This design was run with a modified .lib file in place of the original IHP SG13G2 PDK's. Gate delays, capacitances and power were changed (see the excerpt below), so these are not the results of the original IHP SG13G2. The PDK's .lef, .gds and wire RC files are unchanged.

$ cat config.mk
export PLATFORM = ihp-sg13g2
export DESIGN_NAME = control_unit
export DESIGN_NICKNAME = d
export VERILOG_FILES = /design/src/rtl/cpu_pkg.sv /design/src/rtl/cu_step_counter.sv /design/src/rtl/control_unit.sv
export SDC_FILE = /design/constraint.sdc
export NUM_CORES = 1
export LEC_CHECK = 0
export ABC_AREA = 1
export BUFFER_PORTS_ARGS = -buffer_cell sg13g2_buf_2
export CAP_MARGIN = 20
export CORE_AREA = 18 18 81 84
export CTS_CLUSTER_DIAMETER = 200
export DETAILED_ROUTE_END_ITERATION = 7
export DIE_AREA = 0 0 99 102
export HOLD_SLACK_MARGIN = 0.1
export LIB_FILES = /design/modified/sg13g2_stdcell_typ_1p20V_25C.lib
export PLACE_DENSITY_LB_ADDON = 0.15
export SLEW_MARGIN = 20
export SYNTH_ARGS = -nofsm -noshare
export SYNTH_HDL_FRONTEND = slang
export SYNTH_SLANG_ARGS = --single-unit
$ cat constraint.sdc
create_clock -name clk -period 0.8 [get_ports clk]
set_input_delay 0.04 -clock clk [delete_from_list [all_inputs] [get_ports clk]]
set_output_delay 0.04 -clock clk [all_outputs]
set_load 0.05 [all_outputs]
$ cat src/rtl/cpu_pkg.sv
// Shared definitions for the hardwired control sequencer and the bus datapath:
// opcode constants, the control-step enum, ALU one-hot bit positions and an
// opcode classifier. CU_BRANCH_EN enables the conditional branch opcode.
package cpu_pkg;

  // Opcodes, ir[31:27]
  localparam logic [4:0] OP_LD   = 5'b00000;
  localparam logic [4:0] OP_LDI  = 5'b00001;
  localparam logic [4:0] OP_ST   = 5'b00010;
  localparam logic [4:0] OP_ADD  = 5'b00011;
  localparam logic [4:0] OP_SUB  = 5'b00100;
  localparam logic [4:0] OP_AND  = 5'b00101;
  localparam logic [4:0] OP_OR   = 5'b00110;
  localparam logic [4:0] OP_ADDI = 5'b01100;
  localparam logic [4:0] OP_ANDI = 5'b01101;
  localparam logic [4:0] OP_ORI  = 5'b01110;
  localparam logic [4:0] OP_BR   = 5'b10010;
  localparam logic [4:0] OP_NOP  = 5'b11010;
  localparam logic [4:0] OP_HALT = 5'b11011;

  // ALU one-hot bit positions, shared with the datapath
  localparam int ALU_ADD = 0;
  localparam int ALU_SUB = 1;
  localparam int ALU_AND = 8;
  localparam int ALU_OR  = 9;

  // Control steps
  typedef enum logic [3:0] {
    ST_RST  = 4'd0,
    ST_T0   = 4'd1,
    ST_T1   = 4'd2,
    ST_T2   = 4'd3,
    ST_T3   = 4'd4,
    ST_T4   = 4'd5,
    ST_T5   = 4'd6,
    ST_T6   = 4'd7,
    ST_T7   = 4'd8,
    ST_HALT = 4'd9
  } state_t;

  // Instruction families that share an execute sequence
  typedef enum logic [2:0] {
    CLS_NOP  = 3'd0,
    CLS_LDI  = 3'd1,
    CLS_ALUI = 3'd2,
    CLS_ALU  = 3'd3,
    CLS_LD   = 3'd4,
    CLS_ST   = 3'd5,
    CLS_BR   = 3'd6,
    CLS_HALT = 3'd7
  } op_class_t;

  // Unknown opcodes fall into the nop family
  function automatic op_class_t op_class(input logic [4:0] op);
    case (op)
      OP_LD:                    return CLS_LD;
      OP_LDI:                   return CLS_LDI;
      OP_ST:                    return CLS_ST;
      OP_ADD, OP_SUB,
      OP_AND, OP_OR:            return CLS_ALU;
      OP_ADDI, OP_ANDI, OP_ORI: return CLS_ALUI;
`ifdef CU_BRANCH_EN
      OP_BR:                    return CLS_BR;
`endif
      OP_HALT:                  return CLS_HALT;
      default:                  return CLS_NOP;
    endcase
  endfunction

endpackage

$ cat src/rtl/cu_step_counter.sv
// Control-step register and next-step logic. Fetch is fixed at T0-T2; the
// opcode family picks how far the execute phase runs before returning to T0.
module cu_step_counter
  import cpu_pkg::*;
(
  input  logic       clk,
  input  logic       clr,
  input  logic [4:0] opcode,
  output state_t     state
);

  state_t    state_q, state_d;
  op_class_t cls;

  // Next step: linear walk, with family-dependent exits at T3, T5 and T6
  always_comb begin
    state_d = state_q;
    cls     = op_class(opcode);
    case (state_q)
      ST_RST:  state_d = ST_T0;
      ST_T0:   state_d = ST_T1;
      ST_T1:   state_d = ST_T2;
      ST_T2:   state_d = ST_T3;
      ST_T3: begin
        case (cls)
          CLS_HALT: state_d = ST_HALT;
          CLS_NOP:  state_d = ST_T0;
          default:  state_d = ST_T4;
        endcase
      end
      ST_T4:   state_d = ST_T5;
      ST_T5:   state_d = (cls == CLS_LD || cls == CLS_ST || cls == CLS_BR) ? ST_T6 : ST_T0;
      ST_T6:   state_d = (cls == CLS_LD || cls == CLS_ST) ? ST_T7 : ST_T0;
      ST_T7:   state_d = ST_T0;
      ST_HALT: state_d = ST_HALT;
      default: state_d = ST_RST;
    endcase
  end

  // Step register; clr drops straight to RST so strobes clear mid-cycle
  always_ff @(posedge clk or posedge clr) begin
    if (clr) state_q <= ST_RST;
    else     state_q <= state_d;
  end

  assign state = state_q;

endmodule

$ cat src/rtl/control_unit.sv
// Hardwired control sequencer: decodes the current step and ir[31:27] into
// datapath strobes (Moore outputs). CU_BRANCH_EN adds the conditional branch;
// without it the branch opcode runs as nop and con is ignored.
// ALU_W must be at least 10 to hold the OR bit.
module control_unit
  import cpu_pkg::*;
#(
  parameter int ALU_W = 12
) (
  input  logic              clk,
  input  logic              clr,
  input  logic [31:0]       ir,
  input  logic              con,
  output logic              PCout, MARin, IncPC, Zin, Zlowout, PCin,
  output logic              MDRRead, MDRin, MDRout, IRin, Yin, Cout, BAout,
  output logic              Gra, Grb, Grc, Rin_in, Rout_in,
  output logic              RAMread, RAMwrite, CONin,
  output logic [ALU_W-1:0]  ALUControl,
  output logic              run
);

  state_t          state;
  op_class_t       cls;
  logic [4:0]      opcode;
  logic [ALU_W-1:0] alu_op;

  assign opcode = ir[31:27];

  cu_step_counter u_step (
    .clk    (clk),
    .clr    (clr),
    .opcode (opcode),
    .state  (state)
  );

`ifdef CU_BRANCH_EN
  logic unused_ir;
  assign unused_ir = ^ir[26:0];
`else
  logic unused_ir_con;
  assign unused_ir_con = ^{ir[26:0], con};
`endif

  // Operation selected by the opcode for the ALU step of arithmetic families
  always_comb begin
    alu_op = '0;
    case (opcode)
      OP_SUB:          alu_op[ALU_SUB] = 1'b1;
      OP_AND, OP_ANDI: alu_op[ALU_AND] = 1'b1;
      OP_OR,  OP_ORI:  alu_op[ALU_OR]  = 1'b1;
      default:         alu_op[ALU_ADD] = 1'b1;
    endcase
  end

  // Strobe decode per step; every step names its single bus driver
  always_comb begin
    {PCout, MARin, IncPC, Zin, Zlowout, PCin, MDRRead, MDRin, MDRout, IRin,
     Yin, Cout, BAout, Gra, Grb, Grc, Rin_in, Rout_in, RAMread, RAMwrite,
     CONin} = '0;
    ALUControl = '0;
    run        = (state != ST_RST) && (state != ST_HALT);
    cls        = op_class(opcode);
    case (state)
      ST_T0: begin PCout = 1'b1; MARin = 1'b1; IncPC = 1'b1; Zin = 1'b1; end
      ST_T1: begin
        Zlowout = 1'b1; PCin = 1'b1; RAMread = 1'b1; MDRRead = 1'b1; MDRin = 1'b1;
      end
      ST_T2: begin MDRout = 1'b1; IRin = 1'b1; end
      ST_T3: begin
        case (cls)
          CLS_LDI, CLS_LD, CLS_ST: begin Grb = 1'b1; BAout = 1'b1; Yin = 1'b1; end
          CLS_ALU, CLS_ALUI:       begin Grb = 1'b1; Rout_in = 1'b1; Yin = 1'b1; end
          CLS_BR:                  begin Gra = 1'b1; Rout_in = 1'b1; CONin = 1'b1; end
          default: ;
        endcase
      end
      ST_T4: begin
        case (cls)
          CLS_LDI, CLS_LD, CLS_ST: begin
            Cout = 1'b1; Zin = 1'b1; ALUControl[ALU_ADD] = 1'b1;
          end
          CLS_ALUI: begin Cout = 1'b1; Zin = 1'b1; ALUControl = alu_op; end
          CLS_ALU:  begin Grc = 1'b1; Rout_in = 1'b1; Zin = 1'b1; ALUControl = alu_op; end
          CLS_BR:   begin PCout = 1'b1; Yin = 1'b1; end
          default: ;
        endcase
      end
      ST_T5: begin
        case (cls)
          CLS_LDI, CLS_ALU, CLS_ALUI: begin Zlowout = 1'b1; Gra = 1'b1; Rin_in = 1'b1; end
          CLS_LD, CLS_ST:             begin Zlowout = 1'b1; MARin = 1'b1; end
          CLS_BR: begin Cout = 1'b1; Zin = 1'b1; ALUControl[ALU_ADD] = 1'b1; end
          default: ;
        endcase
      end
      ST_T6: begin
        case (cls)
          CLS_LD: begin RAMread = 1'b1; MDRRead = 1'b1; MDRin = 1'b1; end
          CLS_ST: begin Gra = 1'b1; Rout_in = 1'b1; MDRin = 1'b1; end
          CLS_BR: begin Zlowout = con; PCin = con; end
          default: ;
        endcase
      end
      ST_T7: begin
        case (cls)
          CLS_LD: begin MDRout = 1'b1; Gra = 1'b1; Rin_in = 1'b1; end
          CLS_ST: RAMwrite = 1'b1;
          default: ;
        endcase
      end
      default: ;
    endcase
  end

endmodule
$ cat ihp-sg13g2_excerpts/config.mk
# Some lines of ihp-sg13g2/config.mk
# The design's config.mk overrides what is set with ?=.
export DONT_USE_CELLS += \
sg13g2_lgcp_1 \
sg13g2_sighold \
sg13g2_slgcp_1 \
sg13g2_dfrbp_2
export CORE_MARGIN ?= 17.5
export PLACE_DENSITY ?= 0.65
export MIN_ROUTING_LAYER    ?= Metal2
export MAX_ROUTING_LAYER    ?= Metal5
$ cat ihp-sg13g2_excerpts/tech.lef
# Some lines of ihp-sg13g2/lef/sg13g2_tech.lef
LAYER Metal1
  TYPE ROUTING ;
  DIRECTION HORIZONTAL ;
  PITCH 0.42 ;
  WIDTH 0.16 ;
END Metal1
LAYER Metal2
  TYPE ROUTING ;
  DIRECTION VERTICAL ;
  PITCH 0.48 ;
  WIDTH 0.20 ;
END Metal2
LAYER Metal3
  TYPE ROUTING ;
  DIRECTION HORIZONTAL ;
  PITCH 0.42 ;
  WIDTH 0.20 ;
END Metal3
LAYER Metal4
  TYPE ROUTING ;
  DIRECTION VERTICAL ;
  PITCH 0.48 ;
  WIDTH 0.20 ;
END Metal4
LAYER Metal5
  TYPE ROUTING ;
  DIRECTION HORIZONTAL ;
  PITCH 0.42 ;
  WIDTH 0.20 ;
END Metal5
# Some lines of ihp-sg13g2/lef/sg13g2_stdcell.lef
SITE CoreSite
  CLASS CORE ;
  SIZE 0.48 BY 3.78 ;
END CoreSite
$ cat ihp-sg13g2_excerpts/setRC.tcl
# Some lines of ihp-sg13g2/setRC.tcl
# Resistance in kohm and capacitance in pF, per um of wire. Final timing uses extracted values instead.
set_layer_rc -layer Metal2 -resistance 2.53519E-03 -capacitance 1.69121E-04
set_layer_rc -layer Metal3 -resistance 1.54329E-03 -capacitance 1.82832E-04
set_layer_rc -layer Metal4 -resistance 6.31424E-04 -capacitance 1.66454E-04
set_layer_rc -layer Metal5 -resistance 6.84051E-04 -capacitance 8.57431E-05
set_wire_rc -signal -resistance 2.07259E-03 -capacitance 1.73072E-04
set_wire_rc -clock -resistance 2.48603E-03 -capacitance 1.44812E-04
$ cat ihp-sg13g2_excerpts/modified/cells.lib
/* Modified .lib (not the original IHP SG13G2 values) */
/* An excerpt, not the whole library; the values are the modified ones that the flow read. Cells:
   for some kinds of gate, the type with the most total area after synthesis of run 1. It also
   covers part of the worst setup path after synthesis of run 1. Delay tables are given for some
   arcs of that path, cut to the rows and columns near its slews and loads. The other tables are
   samples, cut to their first index points. Other cells, attributes and tables are omitted. */
/* /design/modified/sg13g2_stdcell_typ_1p20V_25C.lib (modified) */
library (sg13g2_stdcell_typ_1p20V_25C) {
  delay_model : table_lookup;
  capacitive_load_unit (1,pf);
  leakage_power_unit : "1pW";
  time_unit : "1ns";
  voltage_unit : "1V";
  nom_voltage : 1.2;
  power_lut_template (POWER_7x7ds1) {
    variable_1 : input_transition_time;
    variable_2 : total_output_net_capacitance;
  }
  lu_table_template (TIMING_DELAY_7x7ds1) {
    variable_1 : input_net_transition;
    variable_2 : total_output_net_capacitance;
  }
  power_lut_template (passive_POWER_7x1ds1) {
    variable_1 : input_transition_time;
  }
  cell (sg13g2_a21oi_1) {
    area : 9.072;
    cell_leakage_power : 190.032;
    pin (Y) {
      direction : "output";
      function : "!((A1*A2)+B1)";
      max_capacitance : 0.3;
      timing () {
        related_pin : "A1";
        timing_sense : negative_unate;
        timing_type : combinational;
        cell_rise (TIMING_DELAY_7x7ds1) {
          index_1 ("0.0186, 0.0966, 0.174");
          index_2 ("0.001, 0.0234, 0.039");
          values ( \
            "0.0408119, 0.155472, 0.2338", \
            "0.0632036, 0.183711, 0.262409", \
            "0.0754608, 0.207453, 0.287152" \
          );
        }
      }
    }
    pin (A1) {
      direction : "input";
      capacitance : 0.0037674;
      rise_capacitance : 0.0037324;
      fall_capacitance : 0.0038024;
    }
    pin (A2) {
      direction : "input";
      capacitance : 0.00381186;
      rise_capacitance : 0.00386977;
      fall_capacitance : 0.00375395;
    }
    pin (B1) {
      direction : "input";
      capacitance : 0.00359786;
      rise_capacitance : 0.003686;
      fall_capacitance : 0.00350974;
    }
  }
  cell (sg13g2_and3_1) {
    area : 12.7008;
    cell_leakage_power : 162.795;
    pin (X) {
      direction : "output";
      function : "(A*B*C)";
      max_capacitance : 0.3;
      timing () {
        related_pin : "A";
        timing_sense : positive_unate;
        timing_type : combinational;
        cell_rise (TIMING_DELAY_7x7ds1) {
          index_1 ("0.0186, 0.0966");
          index_2 ("0.001, 0.0234, 0.039");
          values ( \
            "0.0970924, 0.178749, 0.226229", \
            "0.131436, 0.213643, 0.261435" \
          );
        }
      }
    }
    pin (A) {
      direction : "input";
      capacitance : 0.00268786;
      rise_capacitance : 0.00268032;
      fall_capacitance : 0.0026954;
    }
    pin (B) {
      direction : "input";
      capacitance : 0.00266527;
      rise_capacitance : 0.00270992;
      fall_capacitance : 0.00262063;
    }
    pin (C) {
      direction : "input";
      capacitance : 0.00267383;
      rise_capacitance : 0.00273121;
      fall_capacitance : 0.00261645;
    }
  }
  cell (sg13g2_buf_1) {
    area : 7.2576;
    cell_leakage_power : 127.968;
    pin (X) {
      direction : "output";
      function : "A";
      max_capacitance : 0.3;
      timing () {
        related_pin : "A";
        timing_sense : positive_unate;
        timing_type : combinational;
        cell_rise (TIMING_DELAY_7x7ds1) {
          index_1 ("0.3294, 0.6408, 1.263");
          index_2 ("0.039, 0.0648, 0.108");
          values ( \
            "0.233877, 0.301907, 0.415938", \
            "0.277511, 0.345455, 0.459062", \
            "0.340293, 0.407694, 0.521455" \
          );
        }
      }
    }
    pin (A) {
      direction : "input";
      capacitance : 0.00228602;
      rise_capacitance : 0.00231566;
      fall_capacitance : 0.00225639;
    }
  }
  cell (sg13g2_dfrbpq_1) {
    area : 48.9888;
    cell_leakage_power : 581.988;
    pin (Q) {
      direction : "output";
      function : "IQ";
      max_capacitance : 0.3;
      timing () {
        related_pin : "CLK";
        timing_sense : non_unate;
        timing_type : rising_edge;
        cell_fall (TIMING_DELAY_7x7ds1) {
          index_1 ("0.0186, 0.0966");
          index_2 ("0.001, 0.0234, 0.039");
          values ( \
            "0.111085, 0.150565, 0.175486", \
            "0.138164, 0.177734, 0.202754" \
          );
        }
      }
    }
    pin (CLK) {
      direction : "input";
      capacitance : 0.00376676;
      rise_capacitance : 0.00403832;
      fall_capacitance : 0.00344995;
      internal_power () {
        rise_power (passive_POWER_7x1ds1) {
          index_1 ("0.0186, 0.0966, 0.174");
          values ( \
            "0.00905838, 0.00874161, 0.00876326" \
          );
        }
      }
    }
    pin (D) {
      direction : "input";
      capacitance : 0.00193068;
      rise_capacitance : 0.00191696;
      fall_capacitance : 0.00194442;
    }
    pin (RESET_B) {
      direction : "input";
      capacitance : 0.00691786;
      rise_capacitance : 0.00693136;
      fall_capacitance : 0.0069066;
    }
    ff (IQ,IQN) {
      clear : "RESET_B'";
      clocked_on : "CLK";
      next_state : "D";
    }
  }
  cell (sg13g2_inv_1) {
    area : 5.4432;
    cell_leakage_power : 57.3329;
    pin (Y) {
      direction : "output";
      function : "!(A)";
      max_capacitance : 0.3;
      timing () {
        related_pin : "A";
        timing_sense : negative_unate;
        timing_type : combinational;
        cell_fall (TIMING_DELAY_7x7ds1) {
          index_1 ("0.0186, 0.0966, 0.174, 0.3294");
          index_2 ("0.001, 0.0234");
          values ( \
            "0.0222699, 0.080806", \
            "0.0444463, 0.131992", \
            "0.0564556, 0.170122", \
            "0.0716443, 0.227181" \
          );
        }
      }
    }
    pin (A) {
      direction : "input";
      capacitance : 0.00378503;
      rise_capacitance : 0.00385334;
      fall_capacitance : 0.00371674;
    }
  }
  cell (sg13g2_nand2_1) {
    area : 7.2576;
    cell_leakage_power : 155.179;
    pin (Y) {
      direction : "output";
      function : "!(A*B)";
      max_capacitance : 0.3;
    }
    pin (A) {
      direction : "input";
      capacitance : 0.00279935;
      rise_capacitance : 0.00283981;
      fall_capacitance : 0.00275889;
    }
    pin (B) {
      direction : "input";
      capacitance : 0.00288878;
      rise_capacitance : 0.00300315;
      fall_capacitance : 0.00277439;
    }
  }
  cell (sg13g2_nand2_2) {
    area : 10.8864;
    pin (Y) {
      direction : "output";
      function : "!(A*B)";
      max_capacitance : 0.6;
      timing () {
        related_pin : "A";
        timing_sense : negative_unate;
        timing_type : combinational;
        cell_fall (TIMING_DELAY_7x7ds1) {
          index_1 ("0.0186, 0.0966");
          index_2 ("0.001, 0.0468");
          values ( \
            "0.0322004, 0.149045", \
            "0.0564505, 0.197067" \
          );
        }
      }
    }
    pin (A) {
      direction : "input";
      capacitance : 0.00542387;
      rise_capacitance : 0.00551369;
      fall_capacitance : 0.00533406;
    }
    pin (B) {
      direction : "input";
      capacitance : 0.00554174;
      rise_capacitance : 0.00577374;
      fall_capacitance : 0.00530973;
    }
  }
  cell (sg13g2_nor2_1) {
    area : 7.2576;
    cell_leakage_power : 135.165;
    pin (Y) {
      direction : "output";
      function : "!(A+B)";
      max_capacitance : 0.3;
      internal_power () {
        related_pin : "B";
        rise_power (POWER_7x7ds1) {
          index_1 ("0.0186, 0.0966");
          index_2 ("0.001, 0.0234, 0.039");
          values ( \
            "0.0019538, 0.00231924, 0.00232143", \
            "0.00188083, 0.00209769, 0.00212875" \
          );
        }
      }
    }
    pin (A) {
      direction : "input";
      capacitance : 0.00304068;
      rise_capacitance : 0.00301218;
      fall_capacitance : 0.00306918;
    }
    pin (B) {
      direction : "input";
      capacitance : 0.00291906;
      rise_capacitance : 0.00299277;
      fall_capacitance : 0.00284534;
    }
  }
  cell (sg13g2_nor2b_1) {
    area : 9.072;
    pin (Y) {
      direction : "output";
      function : "!(A+!B_N)";
      max_capacitance : 0.3;
      timing () {
        related_pin : "A";
        timing_sense : negative_unate;
        timing_type : combinational;
        cell_rise (TIMING_DELAY_7x7ds1) {
          index_1 ("0.0186, 0.0966, 0.174");
          index_2 ("0.001, 0.0234");
          values ( \
            "0.0300237, 0.142875", \
            "0.049516, 0.172856", \
            "0.0600239, 0.201282" \
          );
        }
      }
    }
    pin (A) {
      direction : "input";
      capacitance : 0.00292348;
      rise_capacitance : 0.00299738;
      fall_capacitance : 0.00284958;
    }
    pin (B_N) {
      direction : "input";
      capacitance : 0.00226593;
      rise_capacitance : 0.00229613;
      fall_capacitance : 0.00223574;
    }
  }
  cell (sg13g2_o21ai_1) {
    area : 9.072;
    cell_leakage_power : 122.841;
    pin (Y) {
      direction : "output";
      function : "!((A1+A2)*B1)";
      max_capacitance : 0.3;
      timing () {
        related_pin : "A1";
        timing_sense : negative_unate;
        timing_type : combinational;
        cell_rise (TIMING_DELAY_7x7ds1) {
          index_1 ("0.0186, 0.0966");
          index_2 ("0.001, 0.0234");
          values ( \
            "0.0441154, 0.147594", \
            "0.0629299, 0.168981" \
          );
        }
      }
      internal_power () {
        related_pin : "B1";
        rise_power (POWER_7x7ds1) {
          index_1 ("0.0186, 0.0966, 0.174");
          index_2 ("0.001, 0.0234");
          values ( \
            "0.00139817, 0.00182217", \
            "0.00127155, 0.00162731", \
            "0.00139397, 0.00150788" \
          );
        }
      }
    }
    pin (A1) {
      direction : "input";
      capacitance : 0.00431558;
      rise_capacitance : 0.00443415;
      fall_capacitance : 0.00419702;
    }
    pin (A2) {
      direction : "input";
      capacitance : 0.00427597;
      rise_capacitance : 0.00451525;
      fall_capacitance : 0.00403668;
    }
    pin (B1) {
      direction : "input";
      capacitance : 0.00410833;
      rise_capacitance : 0.00422351;
      fall_capacitance : 0.00399314;
    }
  }
  cell (sg13g2_tielo) {
    area : 7.2576;
    cell_leakage_power : 56.691;
    pin (L_LO) {
      direction : "output";
      function : "0";
    }
  }
}
The following results are with the modified .lib, not the original.
Use of the excerpt's cells after synthesis of run 1
Instances and area: dfrbpq_1 (count 4, total area 196.0 um2); nor2_1 (count 23, total area 166.9 um2); o21ai_1 (count 10, total area 90.7 um2); buf_1 (count 12, total area 87.1 um2); nand2_1 (count 12, total area 87.1 um2); inv_1 (count 14, total area 76.2 um2); nand2_2 (count 7, total area 76.2 um2); a21oi_1 (count 3, total area 27.2 um2); nor2b_1 (count 3, total area 27.2 um2); and3_1 (count 1, total area 12.7 um2); tielo (count 1, total area 7.3 um2); types not in the excerpt (11) (count 24, total area 283.0 um2); all cells (count 114, total area 1137.6 um2).

Worst setup path after synthesis of run 1, arc by arc
Ideal clock, no wire load.

Kind: flip-flop to output port. Launch clock arrival: 0.0000 ns.

Arc by arc: dfrbpq_1 (pins CLK->Q, transitions rise->fall, slew at the input 0.0000 ns, load 0.0154 pF, cell delay 0.1300 ns); inv_1 (pins A->Y, transitions fall->rise, slew at the input 0.0401 ns, load 0.0114 pF, cell delay 0.0660 ns); nand2_2 (pins A->Y, transitions rise->fall, slew at the input 0.0644 ns, load 0.0173 pF, cell delay 0.0930 ns); nor2b_1 (pins A->Y, transitions fall->rise, slew at the input 0.0804 ns, load 0.0113 pF, cell delay 0.1010 ns); inv_1 (pins A->Y, transitions rise->fall, slew at the input 0.1003 ns, load 0.0143 pF, cell delay 0.0978 ns); nor2_1 (pins A->Y, transitions fall->rise, slew at the input 0.0715 ns, load 0.0523 pF, cell delay 0.3066 ns); buf_1 (pins A->X, transitions rise->rise, slew at the input 0.3736 ns, load 0.0500 pF, cell delay 0.2691 ns).

Arrival: 1.0633 ns. Data required time: 0.7600 ns. Setup slack: -0.3033 ns.

The following results are with the modified .lib, not the original.
==> results of run 1 <==
worst min-delay path: stages:
cell and delay, ps:
buf_2 60, buf_1 60, nand3_1 60, o21ai_1 40
layout make-up:
class / instances / area [µm²] / area share
inverters: 16 / 127 / 0.0543
multi-input cells: 80 / 835 / 0.357
flip-flops and latches: 4 / 203 / 0.0870
clock buffers: 3 / 27.2 / 0.0116
repair buffers: 85 / 1080 / 0.462
tie cells: 9 / 65.3 / 0.0280
path summary, 6_finish.rpt:
path                                       from         endpoint  slack (ps)  cells past startpoint
worst max-delay path            u_step.state[1]          RAMread        -140                      6
worst min-delay path                     ir[30]  u_step.state[3]         160                      4
worst max register to register  u_step.state[1]  u_step.state[0]           0                      8
worst min register to register  u_step.state[2]  u_step.state[0]         420                      4
max in group asynchronous                   clr  u_step.state[3]         600                      2
min in group asynchronous                   clr  u_step.state[0]         190                      2
cell families (layout without fill, tap and decap cells):
kind of cell    count (synthesis)  after routing
other cells                     1              9
flops                           4              4
compound gates                 14             14
simple gates                   66             66
buf+inv                        29            104
report_power, final:
part	total (W)	internal, W	switching [W]
registers	0.000391	0.000319	0.0000723
logic	0.00219	0.000931	0.00125
clock network	0.000120	0.0000645	0.0000555
total	0.00270	0.00131	0.00138
layer usage:
layer	GRT usage	vias up	share of wire
Metal3	0.0717	5	0.36
Metal2	0.152	427	0.63
Metal5	0	-	0
Metal1	-	511	-
Metal4	0	0	0.0088
synth_stat cells:
cell / number / area, µm²
nor3_2: 4 / 65.3
nor2b_2: 2 / 25.4
nor4_1: 1 / 10.9
nand2_2: 7 / 76.2
and3_1: 1 / 12.7
nand2_1: 12 / 87.1
nor2b_1: 3 / 27.2
nand3b_1: 2 / 25.4
inv_2: 2 / 14.5
inv_1: 14 / 76.2
dfrbpq_1: 4 / 196
nor3_1: 3 / 27.2
nor2_1: 23 / 167
buf_1: 12 / 87.1
tielo: 1 / 7.26
a21oi_1: 3 / 27.2
buf_8: 1 / 23.6
nand3_1: 5 / 45.4
a221oi_1: 1 / 14.5
o21ai_1: 10 / 90.7
nor2_2: 2 / 21.8
nand2b_1: 1 / 9.07
per-stage QoR:
stage	utilization	setup TNS, ps	power [W]	hold WS (ps)
floorplan	-	-368	0.00146	137
finish	0.583	-2020	0.00270	159
CTS	0.537	-1550	0.00245	155
global route	0.583	-3480	0.00284	167
detailed placement	0.412	-421	0.00177	291
global placement	0.412	-347	0.00176	290
what timing repair did:
action	4_1_cts	5_1_grt
resized for setup	76	20
pin swaps	15	14
hold buffers	0	0
setup buffers	10	15
setup endpoints to repair	27	26
==> results.toml, run 1 <==
[global_route]
overflow = 0
grt.total_usage = 0.0538
grt_start_max_net_pins = 8
antenna_found_initial = 0
grt_pass1_wl_mm = 6.03
first_global_vias = 954

[worst_hold_path]
holdCritPathClass = "in2reg"

[finish]
diodes = 0
final_common_cell = "buf_1"
drive_gt1_frac = 0.513
final_cell_mix = "42 x buf_1, 25 x buf_8, 17 x buf_2"
largest_reg_flops = 4
nets = 234
fin_cells = 197
postLayoutCellArea_um2 = 2340
syn2layout_area_growth_pct = 105
fillCellCount = 249

[route]
first_pass_iters = 4
metal4_length_um = 35
routedWlPerCell_um = 20.1
metal2_length_mm = 2.50
routed-wl-metal3_mm = 1.43
drt_iter0_drc = 45
route.detailed.drc = 0
drt-total-wl_mm = 3.97
vias = 943
antenna_left = 0
viasPerCell = 4.79

[synthesis]
synth_compound_area_frac = 0.116
syn_inst = 114
synth_simple_gate_area_frac = 0.528
synth-xor-area-share = 0
ys_types = 22
yosys_register_bits = 4
synth_area_per_cell_um2 = 9.98
netlist_area_um2 = 1140
synth_comb_area_leader = "simple AND/OR/NAND/NOR gates"
yosys_warnings = 1
synth_seq_area_share = 0.172
synthMuxAreaShare = 0

[setup_path]
end_kind = "output pin"
crit_buf_inv = 3
cpMostUsedCell = "buf_8"
critical_path_class = "reg2out"
cp_slowest_stage_delay_ps = 160
critPathArrivalTime_ps = 900
critPathTopFamily = "buffers and inverters"
worstPathRequired_ps = 760
slowest_stage = "dfrbpq_2"
critPathLaunchType = "register"
worst-path-max-fanout = 3
crit_path_cell_trace = "buf_8 > nand2_2 > nor3_2 > inv_2 > o21ai_1 > buf_8"

[placed_design]
dpl.cell_count = 173
post-place-ws_ps = -52.7
placed_cell_area_um2 = 1650
place.gp.congestion = 0.499
portBuffers = 31
dp_hpwl_mm = 2.82

[timing]
drv_fanout = 0
slew_viol_final = 0
skew_ps = 3.37
fin_crit_ps = 944
worst_slew_pin_slew_ps = 199
relSlewSlack = 0.920
setup_slack_ps = -144
hold_viol = 0
finalCritPeriodShare = 1.18
max_clock_freq_ghz = 1.06
rsz0062_at_grt = "yes"
final-setup-viol-count = 24

[power]
vdd_ir_drop_max_mv = 8.17
p_per_area_nw_per_um2 = 1150
p_leak_nw = 136

[floorplanning]
core-area_um2 = 4010
pin_count = 69
taps = 0
fp-row-count = 17
die_w_um = 99
die_area_um2 = 10100
initial_core_util = 0.284
fp.dieH_um = 102

[cts]
clock_latency_ps = 130
clock_path_buffers = 2
cts_buffers = 3
cts-htree-levels = 1
cts_root_buffer = "buf_2"
clock_sinks = 4
cts_tree = "built"
clk_pin_slew_worst_paths_ps = 30

[flow_run]
cap_violations = 0

[run_status]
violations = "setup timing"
status = "finished with violations"
(Power assumes the default switching activity.)
==> run 2, diff against run 1 <==
PLACE_DENSITY_LB_ADDON = unset   (was 0.15)
The following results are with the modified .lib, not the original.
==> run 2 against run 1 <==
The flow still finishes with violations (setup timing); via count rose by 8.5%; hold slack got worse by 7.1 ps; maximum frequency fell by 2.3%; clock-buffer cell count did not move; utilization rose by 0.86 points; wire length rose by 3.8%; combinational power barely moved; critical endpoint is now Gra; first-iteration DRC count rose by 120%.
==> results.toml, run 2 (synthesized netlist as in run 1, its figures left out) <==
[finish]
final_common_cell = "buf_1"
final_cell_mix = "41 x buf_1, 25 x buf_8, 21 x buf_2"
drive_gt1_frac = 0.525
postLayoutCellArea_um2 = 2370
largest_reg_flops = 4
syn2layout_area_growth_pct = 108
diodes = 0
nets = 237
fin_cells = 200

[timing]
hold_viol = 0
finalCritPeriodShare = 1.21
max_clock_freq_ghz = 1.04
final-setup-viol-count = 26
relSlewSlack = 0.916
worst_slew_pin_slew_ps = 211
drv_fanout = 0
slew_viol_final = 0
skew_ps = 2.58
setup_slack_ps = -166
rsz0062_at_grt = "yes"
fin_crit_ps = 966
whs_ps = 152

[cts]
clk_pin_slew_worst_paths_ps = 30
cts-htree-levels = 1
cts_root_buffer = "buf_2"
clock_latency_ps = 130
clock_sinks = 4
cts_buffers = 3
clock_path_buffers = 2
cts_tree = "built"

[setup_path]
worst-path-max-fanout = 4
critPathArrivalTime_ps = 930
critPathLaunchType = "register"
worstPathRequired_ps = 760
critical_path_class = "reg2out"
end_kind = "output pin"

[global_route]
grt_pass1_wl_mm = 6.31
first_global_vias = 980
grt.total_usage = 0.0558
antenna_found_initial = 0
overflow = 0
grt_start_max_net_pins = 8

[route]
routed-wl-metal3_mm = 1.56
first_pass_iters = 4
routedWlPerCell_um = 20.6
metal2_length_mm = 2.34
antenna_left = 0
metal4_length_um = 213
route.detailed.drc = 0
drt-total-wl_mm = 4.11
vias = 1023
routed.top_layer = "Metal4"
drt_iter0_drc = 97
viasPerCell = 5.12

[flow_run]
cap_violations = 0

[floorplanning]
core-area_um2 = 4010
pin_count = 69
taps = 0
fp-row-count = 17
initial_core_util = 0.284
fp.dieH_um = 102
die_area_um2 = 10100
die_w_um = 99

[placed_design]
dp_hpwl_mm = 3.05
place.gp.congestion = 0.527
dpl.cell_count = 174
placed_cell_area_um2 = 1650
portBuffers = 31

[power]
p_leak_nw = 140
p_per_area_nw_per_um2 = 1130
power.total_w = 0.00267
vdd_ir_drop_max_mv = 4.06

[run_status]
violations = "setup timing"
status = "finished with violations"

[worst_hold_path]
holdCritPathClass = "in2reg"
-- run 2: cell types whose count changed in the layout (fill, tap and decap cells not counted), moves of 2 or more --
| cell | before | now |
|---|---|---|
| buf_2 | 17 | 21 |
| nor3_1 | 2 | 0 |
| nor3_2 | 5 | 7 |
| inv_4 | 5 | 2 |
| inv_2 | 7 | 9 |
-- run 2: layout make-up --
cell class | instances | area (µm²)
fillers | 224 | 1640
repair buffers | 88 | 1110
multi-input cells | 80 | 853
flip-flops and latches | 4 | 201
inverters | 16 | 114
tie cells | 9 | 65.3
clock buffers | 3 | 27.2
-- run 2: worst paths after layout --
check	slack (ps)	depth (start not counted)	start	to
worst max register to register	-40	8	u_step.state[3]	u_step.state[2]
max in group asynchronous	600	2	clr	u_step.state[3]
worst max-delay path	-170	8	u_step.state[3]	Gra
worst min register to register	410	4	u_step.state[0]	u_step.state[3]
worst min-delay path	150	4	ir[31]	u_step.state[3]
min in group asynchronous	180	2	clr	u_step.state[0]
-- run 2: routing by layer --
layer	vias to the layer above	GRT usage
Metal5	-	0
Metal4	0	0.00235
Metal3	47	0.0751
Metal2	460	0.154
Metal1	516	-
-- run 2: stage by stage --
step / setup TNS (ps) / util / worst slack [ps]
6_report: -2270 / 0.591 / -166
5_1_grt: -3870 / 0.591 / -219
4_1_cts: -1570 / 0.551 / -108
3_5_place_dp: -468 / 0.413 / -57.9
3_3_place_gp: -88.3 / 0.413 / -16.4
2_1_floorplan: -368 / - / -174
-- run 2: critical path: stages (launching register included) --
cell and delay [ps]:
dfrbpq_2 140, buf_4 70, nor3_2 150, nand2_2 110
nor2_2 50, nor2b_2 90, nor2b_2 40, nand2_2 50
buf_8 80
-- run 2: report_power, final --
| part | switching [W] | internal [W] |
|---|---|---|
| clock network | 0.0000586 | 0.0000645 |
| registers | 0.0000685 | 0.000316 |
| logic | 0.00125 | 0.000915 |
| total | 0.00138 | 0.00130 |
-- run 2: timing repair --
action | 4_1_cts | 5_1_grt
pin swaps | 16 | 11
setup buffers | 15 | 15
setup endpoints to repair | 25 | 27
gates resized for setup | 73 | 20
hold buffers | 1 | 0
endpoints found under the hold margin | 1 | 0
==> run 3, diff against run 2 <==
SKIP_CTS_REPAIR_TIMING = 1   (was unset)
The following results are with the modified .lib, not the original.
==> run 3 against run 2 <==
The flow still finishes with violations (setup timing); critical path type unchanged; flip-flop and latch count unchanged; non-clock buffer count fell by 16; worst setup slack better by 47 ps; total power is 9.7% lower; wire length shrank 10%.
==> results.toml, run 3 (synthesized netlist as in run 1, its figures left out) <==
[cts]
cts_buffers = 3
cts_root_buffer = "buf_2"
clock_path_buffers = 2
clock_sinks = 4
cts-htree-levels = 1
clock_latency_ps = 140
cts_tree = "built"
clk_pin_slew_worst_paths_ps = 40

[floorplanning]
pin_count = 69
core-area_um2 = 4010
initial_core_util = 0.284
fp-row-count = 17
die_w_um = 99
taps = 0
die_area_um2 = 10100
fp.dieH_um = 102

[finish]
largest_reg_flops = 4
final_cell_mix = "36 x buf_1, 20 x buf_8, 13 x nor2_1, 13 x buf_2"
diodes = 0
drive_gt1_frac = 0.478
postLayoutCellArea_um2 = 2140
final_common_cell = "buf_1"
finish.utilization = 0.533
nets = 221
syn2layout_area_growth_pct = 88.0

[power]
vdd_ir_drop_max_mv = 4.88
p_leak_nw = 145
p_per_area_nw_per_um2 = 1130

[setup_path]
end_kind = "output pin"
worstPathRequired_ps = 760
critPathArrivalTime_ps = 880
r2r_slack_ps = 60
critical_path_class = "reg2out"
worst-path-max-fanout = 3
critPathLaunchType = "register"

[timing]
worst_slew_pin_slew_ps = 193
rsz0062_at_grt = "yes"
relSlewSlack = 0.923
drv_fanout = 0
fin_crit_ps = 919
setup_slack_ps = -119
finalCritPeriodShare = 1.15
hold_viol = 0
slew_viol_final = 0
max_clock_freq_ghz = 1.09
final-setup-viol-count = 24
skew_ps = 3.44

[flow_run]
cap_violations = 0

[route]
vias = 896
first_pass_iters = 4
antenna_left = 0
drt_iter0_drc = 53
viasPerCell = 4.87
routedWlPerCell_um = 20.1
route.detailed.drc = 0
drt-total-wl_mm = 3.70

[global_route]
antenna_found_initial = 0
grt_start_max_net_pins = 8
overflow = 0
grt.total_usage = 0.0476
first_global_vias = 873
grt_pass1_wl_mm = 5.39

[placed_design]
placed_cell_area_um2 = 1650
portBuffers = 31
place.gp.congestion = 0.527
dp_hpwl_mm = 3.05
post-place-ws_ps = -57.9

[run_status]
violations = "setup timing"
status = "finished with violations"

[worst_hold_path]
holdCritPathClass = "in2reg"
==> run 3: report_power, final <==
| part | internal, W | switching, W |
|---|---|---|
| Clock | 0.0000646 | 0.0000618 |
| Sequential | 0.000316 | 0.0000646 |
| Combinational | 0.000754 | 0.00115 |
| Total | 0.00113 | 0.00128 |
==> run 3: critical path, cell delays in order, from the launching register on <==
cell and delay, ps:
dfrbpq_2 150, buf_2 90, nand2_2 70, nor3_2 100
inv_1 70, o21ai_1 130, buf_8 120
==> run 3: path summary, 6_finish.rpt <==
kind | start | to | depth (start not counted)
setup / recovery | u_step.state[1] | RAMread | 6
hold / removal | ir[30] | u_step.state[3] | 3
setup reg to reg | u_step.state[3] | u_step.state[0] | 7
hold reg to reg | u_step.state[0] | u_step.state[0] | 3
max in group asynchronous | clr | u_step.state[2] | 2
min in group asynchronous | clr | u_step.state[0] | 2
==> run 3: layout make-up <==
class	count	area, µm²
Sequential cell	4	201
Tie cell	9	65.3
Clock buffer	3	27.2
Fill cell	250	1870
Multi-Input combinational cell	80	827
Inverter	16	107
Timing Repair Buffer	72	911
==> run 3: through the flow <==
step	power [W]	setup TNS (ps)	hold WS, ps	instances
6_report	0.00242	-1850	85.6	184
5_1_grt	0.00255	-3470	95.8	184
4_1_cts	0.00193	-3310	89.1	177
3_5_place_dp	0.00180	-468	227	174
3_3_place_gp	0.00176	-88.3	226	174
2_1_floorplan	0.00146	-368	137	122
==> run 3: per-layer routing <==
metal | track usage | routed length [µm] | vias up
Metal5 | 0 | 0 | -
Metal3 | 0.0647 | 1410 | 26
Metal4 | 0.00141 | 192 | 0
Metal1 | - | - | 485
Metal2 | 0.131 | 2100 | 385
